`config.mk`:
```
export PLATFORM = ihp-sg13g2
export DESIGN_NAME = div_iter_unit
export DESIGN_NICKNAME = d
export VERILOG_FILES = /design/src/rtl/div_iter_unit.sv
export SDC_FILE = /design/constraint.sdc
export NUM_CORES = 1
export LEC_CHECK = 0
export BUFFER_PORTS_ARGS = -buffer_cell sg13g2_buf_2
export CELL_PAD_IN_SITES_DETAIL_PLACEMENT = 0
export CELL_PAD_IN_SITES_GLOBAL_PLACEMENT = 1
export CORE_MARGIN = 25
export CORE_UTILIZATION = 52
export DETAILED_ROUTE_END_ITERATION = 16
export GPL_TIMING_DRIVEN = 0
export HOLD_SLACK_MARGIN = 0.12
export PLACE_DENSITY_LB_ADDON = 0.1
export SLEW_MARGIN = 20
export SYNTH_ARGS = -nofsm -noshare
export SYNTH_HDL_FRONTEND = slang
export SYNTH_SLANG_ARGS = --single-unit
```
`constraint.sdc`:
```
create_clock -name clk -period 4.05 [get_ports clk]
set_input_delay 0 -clock clk [delete_from_list [all_inputs] [get_ports clk]]
set_output_delay 0 -clock clk [all_outputs]
set_load 0.005 [all_outputs]
```
`src/rtl/div_iter_unit.sv`:
```
// Iterative radix-2 restoring divider with div-by-zero fast path and synchronous flush.
// Define DIV_SIGNED_EN for two's-complement operands; the default build is unsigned.
module div_iter_unit #(
  parameter int WIDTH = 32
) (
  input  logic             clk,
  input  logic             rst_n,
  input  logic             flush,
  input  logic             valid_in,
  output logic             ready_out,
  input  logic [WIDTH-1:0] dividend,
  input  logic [WIDTH-1:0] divisor,
  output logic             valid_out,
  input  logic             ready_in,
  output logic [WIDTH-1:0] quotient,
  output logic [WIDTH-1:0] remainder,
  output logic             div_by_zero,
  output logic             busy
);

  localparam int CNT_W = $clog2(WIDTH);
  localparam logic [CNT_W-1:0] CNT_LAST = CNT_W'(WIDTH - 1);

  typedef enum logic [1:0] {IDLE, LOAD, RUN, DONE} state_t;

  state_t state, state_nxt;

  logic [WIDTH-1:0] op_a, op_b;
  logic [WIDTH-1:0] dvs;
  logic [WIDTH:0]   rem;
  logic [WIDTH-1:0] quo;
  logic [CNT_W-1:0] cnt;

  logic [WIDTH+1:0] shifted, trial;
  logic             trial_ok;
  logic [WIDTH:0]   rem_nxt;
  logic [WIDTH-1:0] quo_nxt;
  logic [WIDTH-1:0] a_mag, b_mag, q_fin, r_fin;
  logic             last_iter;

  // ---------------- FSM ----------------
  always_ff @(posedge clk or negedge rst_n) begin
    if (!rst_n) state <= IDLE;
    else        state <= state_nxt;
  end

  always_comb begin
    state_nxt = state;
    ready_out = 1'b0;
    valid_out = 1'b0;
    busy      = 1'b1;
    case (state)
      IDLE: begin
        ready_out = 1'b1;
        busy      = 1'b0;
        if (valid_in) state_nxt = LOAD;
      end
      LOAD:    state_nxt = (op_b == '0) ? DONE : RUN;
      RUN:     if (last_iter) state_nxt = DONE;
      DONE: begin
        valid_out = 1'b1;
        if (ready_in) state_nxt = IDLE;
      end
      default: state_nxt = IDLE;
    endcase
    if (flush) state_nxt = IDLE;
  end

  assign last_iter = (cnt == CNT_LAST);

  // ---------------- iteration step ----------------
  // rem never exceeds the divisor, so its top bit is zero and the widened
  // subtraction's MSB is a clean borrow.
  always_comb begin
    shifted  = {rem, quo[WIDTH-1]};
    trial    = shifted - {2'b00, dvs};
    trial_ok = ~trial[WIDTH+1];
    rem_nxt  = trial_ok ? trial[WIDTH:0] : shifted[WIDTH:0];
    quo_nxt  = {quo[WIDTH-2:0], trial_ok};
  end

`ifdef DIV_SIGNED_EN
  logic neg_q, neg_r;

  // MIN/-1 needs no special case: |MIN| divides to the MIN bit pattern and
  // the two negative signs cancel.
  assign a_mag = op_a[WIDTH-1] ? -op_a : op_a;
  assign b_mag = op_b[WIDTH-1] ? -op_b : op_b;
  assign q_fin = neg_q ? -quo_nxt : quo_nxt;
  assign r_fin = neg_r ? -rem_nxt[WIDTH-1:0] : rem_nxt[WIDTH-1:0];

  always_ff @(posedge clk or negedge rst_n) begin
    if (!rst_n) begin
      neg_q <= 1'b0;
      neg_r <= 1'b0;
    end else if (!flush && state == LOAD) begin
      neg_q <= op_a[WIDTH-1] ^ op_b[WIDTH-1];
      neg_r <= op_a[WIDTH-1];
    end
  end
`else
  assign a_mag = op_a;
  assign b_mag = op_b;
  assign q_fin = quo_nxt;
  assign r_fin = rem_nxt[WIDTH-1:0];
`endif

  // ---------------- datapath ----------------
  // A flush freezes every datapath register; only the state returns to IDLE.
  always_ff @(posedge clk or negedge rst_n) begin
    if (!rst_n) begin
      op_a        <= '0;
      op_b        <= '0;
      dvs         <= '0;
      rem         <= '0;
      quo         <= '0;
      cnt         <= '0;
      quotient    <= '0;
      remainder   <= '0;
      div_by_zero <= 1'b0;
    end else if (!flush) begin
      case (state)
        IDLE: begin
          if (valid_in) begin
            op_a <= dividend;
            op_b <= divisor;
          end
        end
        LOAD: begin
          if (op_b == '0) begin
            quotient    <= '1;
            remainder   <= op_a;
            div_by_zero <= 1'b1;
          end else begin
            rem <= '0;
            quo <= a_mag;
            dvs <= b_mag;
            cnt <= '0;
          end
        end
        RUN: begin
          rem <= rem_nxt;
          quo <= quo_nxt;
          cnt <= cnt + 1'b1;
          if (last_iter) begin
            quotient    <= q_fin;
            remainder   <= r_fin;
            div_by_zero <= 1'b0;
          end
        end
        default: ;
      endcase
    end
  end

endmodule

```
* Word level (Yosys, flattened, before mapping) *
Index checks and enable logic that the tools add are counted.

storage, ports and cells
  bits in registers = 233
  bits in latches = 0
  RAM bits = 0
  memory bits (read-only) = 0
  output and inout bits = 68
  logic and storage cells = 58
  memories kept = 0

operators by class
  add/subtract/negate cells = 2
  multipliers = 0
  div/mod/pow operators = 0
  $lt $le $gt $ge = 0
  equality and inequality tests = 10
  shift operators = 0
  mux-type cells = 25
  bitwise logic cells = 3
  reduce and logical (&&, ||, !) cells = 8

operators by type and width
  kind                 count
  $pmux 32 s2          3
  $mux 32              5
  $mux 33              2
  $pmux 33 s2          1
  $sub 34x32->34       1
  $logic_not 32->1     1
  $reduce_and 3->1     4
  $pmux 5 s2           1
  $ne 3x3->1 const B   3
  $mux 2               4
  $pmux 2 s4           1
  $mux 1               6
  $ne 2x2->1 const B   3
  $add 5x1->5 const B  1
  $eq 5x5->1 const B   1
  $mux 5               1
  $eq 2x2->1 const B   2
  $reduce_and 4->1     1
  $not 1->1            3
  $eq 2x1->1 const B   1
  $logic_not 2->1      1
  $pmux 1 s2           1
  $reduce_bool 2->1    1

* Longest topological paths before layout *
Gate-level depths: netlist of the first run.

  depth in word-level cells = 4
  mapped depth = 16
  gate-level depth less buffers = 13

* Least setup slack after synthesis of the first run *
OpenSTA, ideal clock, no wires.

  path kind = reg-to-reg
  from = register rem[6]
  to = register remainder[15]
  arrival = 1.901 ns
  data required time = 3.920 ns
  setup slack = 2.018 ns
  stages on the path, launching flop included = 16
  buffers on the path = 2
  clock period less this slack = 2.032 ns
  cells stage by stage = dfrbpq_1 nor2b_2 a221oi_1 o21ai_1 a221oi_1 a21o_1 nand3_1 a221oi_1 o21ai_1 xnor2_1 buf_8 buf_8 or3_1 a21oi_2 o21ai_1 o21ai_1

on the way
  word-level cells in the longest chain between the ends = 4

ends and longest elaborated chain
  element                   RTL line  RTL
  start: declaration        30        logic [WIDTH:0] rem;
  start signal: assignment  142       rem <= rem_nxt;
  $sub 34x32->34            76        trial = shifted - {2'b00, dvs};
  $mux 33                   78        rem_nxt = trial_ok ? trial[WIDTH:0] : shifted[WIDTH:0];
  $mux 32                   145       if (last_iter) begin
  $pmux 32 s2               122       case (state)
  end signal: assignment    132       remainder <= op_a;
  end signal: assignment    147       remainder <= r_fin;
  end: declaration          16        output logic [WIDTH-1:0] remainder,

Every way passes these cells. The select of a mux whose other input is x is not followed.
A chain may end at the register's enable or synchronous reset.

* Worst setup path after layout of the first run *
  from = register rem[9]
  to = register remainder[30]

Same word-level chain as after synthesis.

==> flow_metrics.tcl, run 1 <==
set metrics [dict create \
    synth_nets 1297 \
    drv_fanout 0 \
    yosys.area_share.simple_pct 14.6 \
    multi_input_area_um2 8910 \
    place_congestion 0.531 \
    drc 0 \
    dr.pass1.iters 5 \
    port_buffers 135 \
    synth_xor_area_share_pct 3.08 \
    synth_comb_area_leader "simple AND/OR/NAND/NOR gates" \
    synth-seq-area-share_pct 52.7 \
    hold_viol_final 0 \
    cp.required_ns 4.21 \
    synth_compound_area_share_pct 14.4 \
    start_util_pct 53.1 \
    clkTransAtPathRegs_ns 0.03 \
    cts_root_buffer "buf_8" \
    grt.total_usage_pct 10.0 \
    crit_path_end_kind "flop" \
    htreeDepth 3 \
    grt_pass1_vias 10087 \
    hp-class "input pin to flop" \
    synth.area.mux_share_pct 9.05 \
    startpoint_type "flop" \
    vias_per_cell 6.33 \
    nFillCells 1965 \
    dp_hpwl_um 39300 \
    syn_avg_cell_area_um2 17.6 \
    cts_resized 0 \
    routed_wire_length_per_instance_um 31.5 \
    slew-limit-headroom_pct 84.8 \
    setup_violations 0 \
    core_area_um2 40800 \
    synth_flop_cell "dfrbpq_1" \
    antenna_left 0 \
    grt_max_degree 11 \
    drt_wl_total_um 49600 \
    synth_area_um2 21700 \
    ys_ff_latch 233 \
    status "completed" \
    die_width_um 254 \
    dp.cells 1463 \
    drv_cap 0 \
    register_area_um2 11400 \
    leakagePower_nw 1090 \
    tightest_slew_ns 0.382 \
    vias 9975 \
    critical_path_arrival_ns 3.42 \
    cts_made_buffers 39 \
    grt_pass1_wl_um 74000 \
    synth_warnings 1 \
    tap_cells 0 \
    die_y_um 254 \
    clockBufferDepth 3 \
    fin_tns_setup_ns 0 \
    drt_iter0_markers 586 \
    powerDensity_nw_per_um2 327 \
    area_growth_pct 22.2 \
    grt_overflow_total 0 \
    antenna_cells 0 \
    pin_count 137 \
    cts_tree "done" \
    syn_inst 1228 \
    synth_cell_types 35 \
    dieArea_um2 64600 \
    clkLatencyLatePin_ns 0.30 \
    row_count 53 \
    clock-skew-final_ns 0.0127 \
    ir_drop_uv 5690 \
    fmax_ghz 0.307 \
    crit_fanout 8 \
    final_cells 1576 \
    antenna_found_initial 0 \
    drv_slew 0 \
    timing_worst_setup_path_type "flop to flop" \
    clock-sinks 233 \
    rsz0062_at_grt "no" \
    final_nets 1643 \
    drive_above_1_share_pct 15.0 \
    post-route-period-util_pct 80.3 \
    period_minus_slack_ns 3.25 \
    finalPower_mw 8.65 \
]
[report_power, final]
group          switching [mW]  internal (mW)  total [mW]
Clock                   0.684           1.35        2.03
Combinational            1.32           1.21        2.53
Sequential              0.285           3.81        4.09
Total                    2.29           6.36        8.65
[final timing paths]
kind	start	endpoint	slack, ns	cells past startpoint
worst min register to register	remainder[30]	remainder[30]	0.28	2
worst max-delay path	rem[9]	remainder[30]	0.80	18
worst min-delay path	divisor[25]	b_mag[25]	0.26	3
worst max register to register	rem[9]	remainder[30]	0.80	18
max in group asynchronous	rst_n	a_mag[1]	2.58	7
min in group asynchronous	rst_n	rem[22]	0.47	3
[routing by layer]
| layer | track usage [%] | wire [µm] | up-vias |
|---|---|---|---|
| Metal4 | 0.0601 | 1660 | 0 |
| Metal2 | 25.0 | 25700 | 4666 |
| Metal1 | - | - | 5091 |
| Metal3 | 16.0 | 22200 | 218 |
| Metal5 | 0 | 0 | - |
[cell usage in the layout, fill, tap and decap left out]
cell           instances
buf_1                166
nand4_1               10
dfrbpq_1             233
nand3_1               10
or3_1                 22
a221oi_1              13
nor2_2                 6
nand2b_1              31
a21o_1                22
nor3_2                 1
buf_8                 15
buf_16                35
nor4_2                 1
nor2b_1               27
o21ai_1              158
mux2_1               108
buf_4                  4
xnor2_1               32
inv_1                 85
buf_2                146
nor2_1                36
a21oi_2               21
xor2_1                14
dlygate4sd3_1         69
nor3_1                44
and3_1                 3
and2_1                34
or2_1                  7
a22oi_1                9
a21oi_1               91
nand2_1               99
nand3b_1               3
inv_2                  2
nor4_1                14
nand2b_2               3
nor2b_2                2
[Yosys cell counts (3+ instances only)]
cell      number  area [µm²]
xor2_1        14         203
nand4_1       10         109
o21ai_1      158        1430
buf_4          4        58.1
mux2_1       108        1960
nor2b_1       27         245
nand3b_1       3        38.1
a21oi_1       91         826
nand2b_2       3        43.5
nand2b_1      31         281
a221oi_1      13         189
dfrbpq_1     233       11400
a21oi_2       21         305
buf_2         11        99.8
nor2_2         6        65.3
and2_1        34         308
or2_1          7        63.5
nor3_1        44         399
nor4_1        14         152
nor2_1        36         261
buf_1         65         472
inv_1         84         457
nand2_1       99         719
and3_1         3        38.1
a21o_1        22         279
or3_1         22         279
xnor2_1       32         464
buf_8          6         142
nand3_1       10        90.7
a22oi_1        9        97.6
[metrics by stage]
stage / hold slack [ns] / worst slack, ns / util, % / cell area (µm²)
2_1_floorplan: 0.0970 / 2.02 / - / 21700
3_3_place_gp: 0.191 / 0.966 / 56.1 / 22900
3_5_place_dp: 0.193 / 0.843 / 57.9 / 23600
4_1_cts: 0.231 / 0.818 / 64.9 / 26500
5_1_grt: 0.228 / 0.505 / 64.9 / 26500
6_report: 0.263 / 0.798 / 64.9 / 26500
[registers in the layout (all words and copies together) (netlist names)]
name and cells:
remainder 32, rem 33, b_mag 32, quo 32, dvs 32, a_mag 32
div_by_zero 1, quotient 32, state 2, cnt 5
[final cells by class]
type                            count  area share (%)
Clock buffer                       42            6.46
Timing Repair Buffer              305            11.7
Inverter                           86            1.78
Multi-Input combinational cell    821            33.7
Sequential cell                   233            43.1
Clock inverter                      1          0.0206
Buffer                             88            3.26
[cell families (layout without fill, tap and decap cells)]
| logic type | count (synthesis) | in the layout |
|---|---|---|
| DFF | 233 | 233 |
| buffers and inverters | 174 | 522 |
| xor gates and xnor gates | 46 | 46 |
| AOI/OAI and AO/OA | 314 | 314 |
| muxes | 108 | 108 |
| and+or+nand+nor | 353 | 353 |
[critical path, cell delays in order, from the launching register on]
cell and delay, ns:
dfrbpq_1 0.18, buf_8 0.07, buf_1 0.13, a221oi_1 0.18
o21ai_1 0.10, a221oi_1 0.23, a21o_1 0.21, nand3_1 0.13
a221oi_1 0.32, o21ai_1 0.14, xnor2_1 0.14, buf_8 0.11
buf_1 0.31, buf_16 0.17, buf_1 0.24, nor2_2 0.09
xor2_1 0.17, a21oi_1 0.12, o21ai_1 0.08
[what timing repair did]
| action | CTS | global route |
|---|---|---|
| hold buffers | 69 | 0 |
| setup buffers | 0 | 0 |
| endpoints found under the hold margin | 71 | 0 |
Power figures use the tool's default switching activity.
==> run 2: changes to the inputs <==
Settings changed: CORE_UTILIZATION 52 to 43.
Clock period 4.05 ns to 2.85 ns, I/O delays scaled along.
==> run 2 against run 1 <==
  * Non-clock buffer count grew 5
  * Setup slack lost 0.66 ns
  * Count of clock-buffer cells in the layout is the same
  * Combinational power grew 49%
==> flow_metrics.tcl, run 2 (synthesized netlist as in run 1, its figures left out) <==
set metrics [dict create \
    status "completed" \
    cp.required_ns 3.02 \
    tap_cells 0 \
    powerDensity_nw_per_um2 470 \
    hold_viol_final 0 \
    drc 0 \
    period_minus_slack_ns 2.71 \
    r2r-start "b_mag[11]" \
    cts_tree "done" \
    slew-limit-headroom_pct 83.2 \
    vias_per_cell 6.17 \
    ir_drop_uv 4210 \
    post-route-period-util_pct 95.1 \
    crit_family "buffers and inverters" \
    core_area_um2 49000 \
    largest_reg_flops 33 \
    layout_common_cells "233 x dfrbpq_1, 162 x buf_1, 158 x o21ai_1, 147 x buf_2, 108 x mux2_1" \
    drv_slew 0 \
    dr.pass1.iters 5 \
    grt_overflow_total 0 \
    dieArea_um2 75300 \
    grt_pass1_wl_um 75500 \
    drv_fanout 0 \
    timing_worst_setup_path_type "flop to flop" \
    htreeDepth 3 \
    clkLatencyLatePin_ns 0.30 \
    crit_path_end_kind "flop" \
    cpMaxStageDelayCell "nor4_1" \
    fmax_ghz 0.369 \
    startpoint_type "flop" \
    antenna_found_initial 0 \
    routed_wire_length_per_instance_um 32.5 \
    multi_input_area_um2 8910 \
    dp_hpwl_um 40900 \
    antenna_left 0 \
    clock-sinks 233 \
    antenna_cells 0 \
    final_nets 1648 \
    nFillCells 2668 \
    vias 9751 \
    place_congestion 0.501 \
    critPathBufInv 8 \
    clock-skew-final_ns 0.0131 \
    cts_made_buffers 39 \
    wl_metal2_um 26600 \
    crit_start "b_mag[11]" \
    row_count 58 \
    area_growth_pct 22.7 \
    metal4_length_um 1310 \
    critical_path_arrival_ns 2.88 \
    pin_count 137 \
    clockBufferDepth 3 \
    die_width_um 274 \
    drive_above_1_share_pct 15.5 \
    grt.total_usage_pct 8.79 \
    grt_max_degree 9 \
    final_common_cell "dfrbpq_1" \
    hp-class "input pin to flop" \
    clkTransAtPathRegs_ns 0.03 \
    leakagePower_nw 1590 \
    largest-register "rem" \
    drt_iter0_markers 572 \
    port_buffers 135 \
    tightest_slew_ns 0.420 \
    cts_root_buffer "buf_8" \
    crit_fanout 8 \
    crit_top_cell "buf_1" \
    drv_cap 0 \
    cpPeakStageDelay_ns 0.38 \
    routed-wl-metal3_um 23400 \
    start_util_pct 44.2 \
    dp.cells 1463 \
    die_y_um 274 \
    setup_violations 0 \
    hp-start "dividend[0]" \
    register_area_um2 11400 \
    grt_pass1_vias 10101 \
    final_cells 1581 \
    drt_wl_total_um 51300 \
    fin_util_pct 54.2 \
    worstPathCellList "nor4_1, nand4_1, buf_4, nor4_1, o21ai_1, buf_1, buf_1, inv_1, buf_1, buf_1, buf_1, buf_1, o21ai_1" \
]
==> run 2: routing by layer <==
layer	track usage, %	up-vias	share of wire (%)
Metal5	0	-	0.041
Metal4	0.236	2	2.5
Metal3	14.5	147	46
Metal2	21.1	4490	52
Metal1	-	5112	-
==> run 2: worst register-to-register path: stages, from the launching register on <==
cell and delay, ns:
dfrbpq_1 0.19, nor4_1 0.38, nand4_1 0.19, buf_4 0.12, nor4_1 0.15, o21ai_1 0.08, buf_1 0.11, buf_1 0.22
inv_1 0.11, buf_1 0.16, buf_1 0.25, buf_1 0.21, buf_1 0.30, o21ai_1 0.11
==> run 2: area by class of cell <==
type | count | share of cell area [%]
buffer | 88 | 3.24
clock buffer | 42 | 6.43
clock inverter | 1 | 0.0205
inverter | 86 | 1.78
multi-input combinational | 821 | 33.5
sequential | 233 | 43.0
timing repair buffer | 310 | 12.0
==> run 2: what timing repair did <==
action                                 in CTS  in global routing
hold buffers                               69                  0
pin swaps                                   2                 10
endpoints found under the hold margin      71                  0
setup endpoints to repair                  57                 56
resized for setup                           7                  9
setup buffers                               1                  5
==> run 2: report_power, final <==
part           switching, mW  internal (mW)  total (mW)
logic                   1.93           1.83        3.76
clock network          0.997           1.91        2.91
registers              0.404           5.41        5.81
==> run 2: stage by stage <==
step / setup WS (ns) / hold WS, ns / power [mW] / TNS, ns / instance area [µm²]
6_report: 0.141 / 0.263 / 12.5 / 0 / 26600
3_5_place_dp: -0.361 / 0.193 / 9.42 / -13.91 / 23600
4_1_cts: 0.0253 / 0.222 / 12.4 / 0 / 26500
3_3_place_gp: -0.337 / 0.191 / 9.29 / -44.16 / 22900
2_1_floorplan: 0.818 / 0.0970 / 8.39 / 0 / 21700
5_1_grt: -0.000117 / 0.230 / 13.1 / -0.000117 / 26600
==> run 2: worst paths after layout <==
path	end	slack (ns)	cells past startpoint
worst max register to register	remainder[29]	0.14	13
worst max-delay path	remainder[29]	0.14	13
worst min-delay path	a_mag[0]	0.26	3
min in group asynchronous	rem[15]	0.46	3
worst min register to register	remainder[26]	0.28	2
max in group asynchronous	quotient[27]	1.48	7
==> run 3: changes to the inputs <==
Settings changed: BUFFER_PORTS_ARGS -buffer_cell sg13g2_buf_2 to -buffer_cell sg13g2_buf_1, RECOVER_POWER set to 50.
==> run 3 against run 2 <==
  * Count of clock-buffer cells in the layout unchanged
  * Clock skew down 0.0088 ns
  * Via count up 1.1%
  * Clock power about the same
  * Critical path depth unchanged
  * Maximum frequency up 0.71%
  * Sequential power about the same
  * Worst hold slack worse by 0.098 ns
  * Non-clock buffer count down 3
  * Highest routed layer is now Metal4
  * Routed wire length up 0.25%
==> flow_metrics.tcl, run 3 (synthesized netlist as in run 1, its figures left out) <==
set metrics [dict create \
    status "completed" \
    crit_top_cell "buf_1" \
    clock-skew-final_ns 0.00436 \
    grt_pass1_wl_um 75300 \
    cts_made_buffers 39 \
    dr.pass1.iters 4 \
    final_common_cell "buf_1" \
    start_util_pct 44.2 \
    grt_overflow_total 0 \
    row_count 58 \
    hold_viol_final 0 \
    r2r-start "b_mag[11]" \
    clockBufferDepth 3 \
    r2r_cells 13 \
    die_y_um 274 \
    fin_tns_setup_ns 0 \
    critical_path_arrival_ns 2.86 \
    place_congestion 0.499 \
    largest_reg_flops 33 \
    clkLatencyLatePin_ns 0.30 \
    grt.total_usage_pct 8.79 \
    timing.rr.end "remainder[25]" \
    port_buffers 135 \
    period_minus_slack_ns 2.69 \
    antenna_left 0 \
    core_area_um2 49000 \
    dp.cells 1461 \
    slew-limit-headroom_pct 84.0 \
    post-route-period-util_pct 94.4 \
    die_width_um 274 \
    drv_slew 0 \
    startpoint_type "flop" \
    cts_root_buffer "buf_8" \
    hp-class "input pin to async pin" \
    cts_tree "done" \
    layout_common_cells "294 x buf_1, 233 x dfrbpq_1, 158 x o21ai_1, 108 x mux2_1, 98 x nand2_1" \
    crit_path_end_kind "flop" \
    crit_family "buffers and inverters" \
    worstPathCellList "nor4_1, nand4_1, buf_4, nor4_1, o21ai_1, buf_1, buf_1, inv_1, buf_1, buf_1, buf_1, buf_1, o21ai_1" \
    routed_wire_length_per_instance_um 32.6 \
    dp_hpwl_um 41000 \
    drt_wl_total_um 51500 \
    drive_above_1_share_pct 7.10 \
    finalPower_mw 12.4 \
    clock-sinks 233 \
    ir_drop_uv 7810 \
    grt_pass1_vias 10052 \
    vias 9861 \
    critPathBufInv 8 \
    timing.hold.ws_ns 0.165 \
    tap_cells 0 \
    final_nets 1645 \
    setup_violations 0 \
    pin_count 137 \
    cpMaxStageDelayCell "nor4_1" \
    fmax_ghz 0.372 \
    drt_iter0_markers 480 \
    vias_per_cell 6.25 \
    leakagePower_nw 1620 \
    powerDensity_nw_per_um2 472 \
    grt_max_degree 11 \
    pre_cts_ws_ns -0.375 \
    drv_fanout 0 \
    dieArea_um2 75300 \
    drc 0 \
    timing_worst_setup_path_type "flop to flop" \
    clkTransAtPathRegs_ns 0.03 \
    antenna_cells 0 \
    largest-register "rem" \
    worst-r2r-setup-slack_ns 0.16 \
    tightest_slew_ns 0.402 \
    htreeDepth 3 \
    crit_fanout 8 \
    cpPeakStageDelay_ns 0.37 \
    drv_cap 0 \
    area_growth_pct 21.3 \
    final_cells 1578 \
    antenna_found_initial 0 \
    rsz0062_at_grt "no" \
    fin_ws_ns 0.160 \
    cp.required_ns 3.02 \
]
run 3: worst register-to-register path: cells and delay by family, from the launching register on:
kind	cells	stage delay (ns)
simple gates	3	0.72
buf+inv	8	1.47
flops	1	0.19
compound gates	2	0.18
run 3: worst max-delay path by stage:
stage                         end  cells after the start  startpoint  slack [ns]
finish              remainder[25]                     13   b_mag[11]        0.16
CTS                       rem[31]                     20      rem[9]       0.009
global placement      quotient[7]                      1       rst_n       -3.01
floorplan           remainder[15]                     15      rem[6]        0.82
detailed placement        rem[31]                     18      rem[9]       -0.38
global route        remainder[10]                     20      rem[9]      0.0008
run 3: routing by layer:
layer	global-route usage, %	routed length [µm]	up-vias
Metal5	0	0	-
Metal1	-	-	5094
Metal4	0.0618	874	0
Metal3	14.8	23800	144
Metal2	20.9	26800	4623
run 3: final cells by class:
cell class / count / area (µm²)
multi-input cells: 821 / 8920
plain buffers: 88 / 862
clock buffers: 42 / 1710
flip-flops and latches: 233 / 11400
inverters: 86 / 472
fillers: 2618 / 22800
clock inverters: 1 / 5.44
repair buffers: 307 / 2900
run 3: repair_timing:
item,4_1_cts,5_1_grt
gates resized for setup,7,5
hold endpoints to repair,70,0
hold buffers,68,0
endpoints found under the setup margin,58,48
setup buffers,2,3
pin swaps,2,6
run 3: where the power goes:
group | switching [mW] | internal [mW]
clock network | 1.00 | 1.91
logic | 1.92 | 1.77
registers | 0.405 | 5.41
total | 3.32 | 9.09
run 3: through the flow:
stage	utilization, %	cell area [µm²]
global route	53.6	26300
CTS	53.4	26200
global placement	46.2	22600
floorplan	-	21700
finish	53.6	26300
detailed placement	47.6	23400
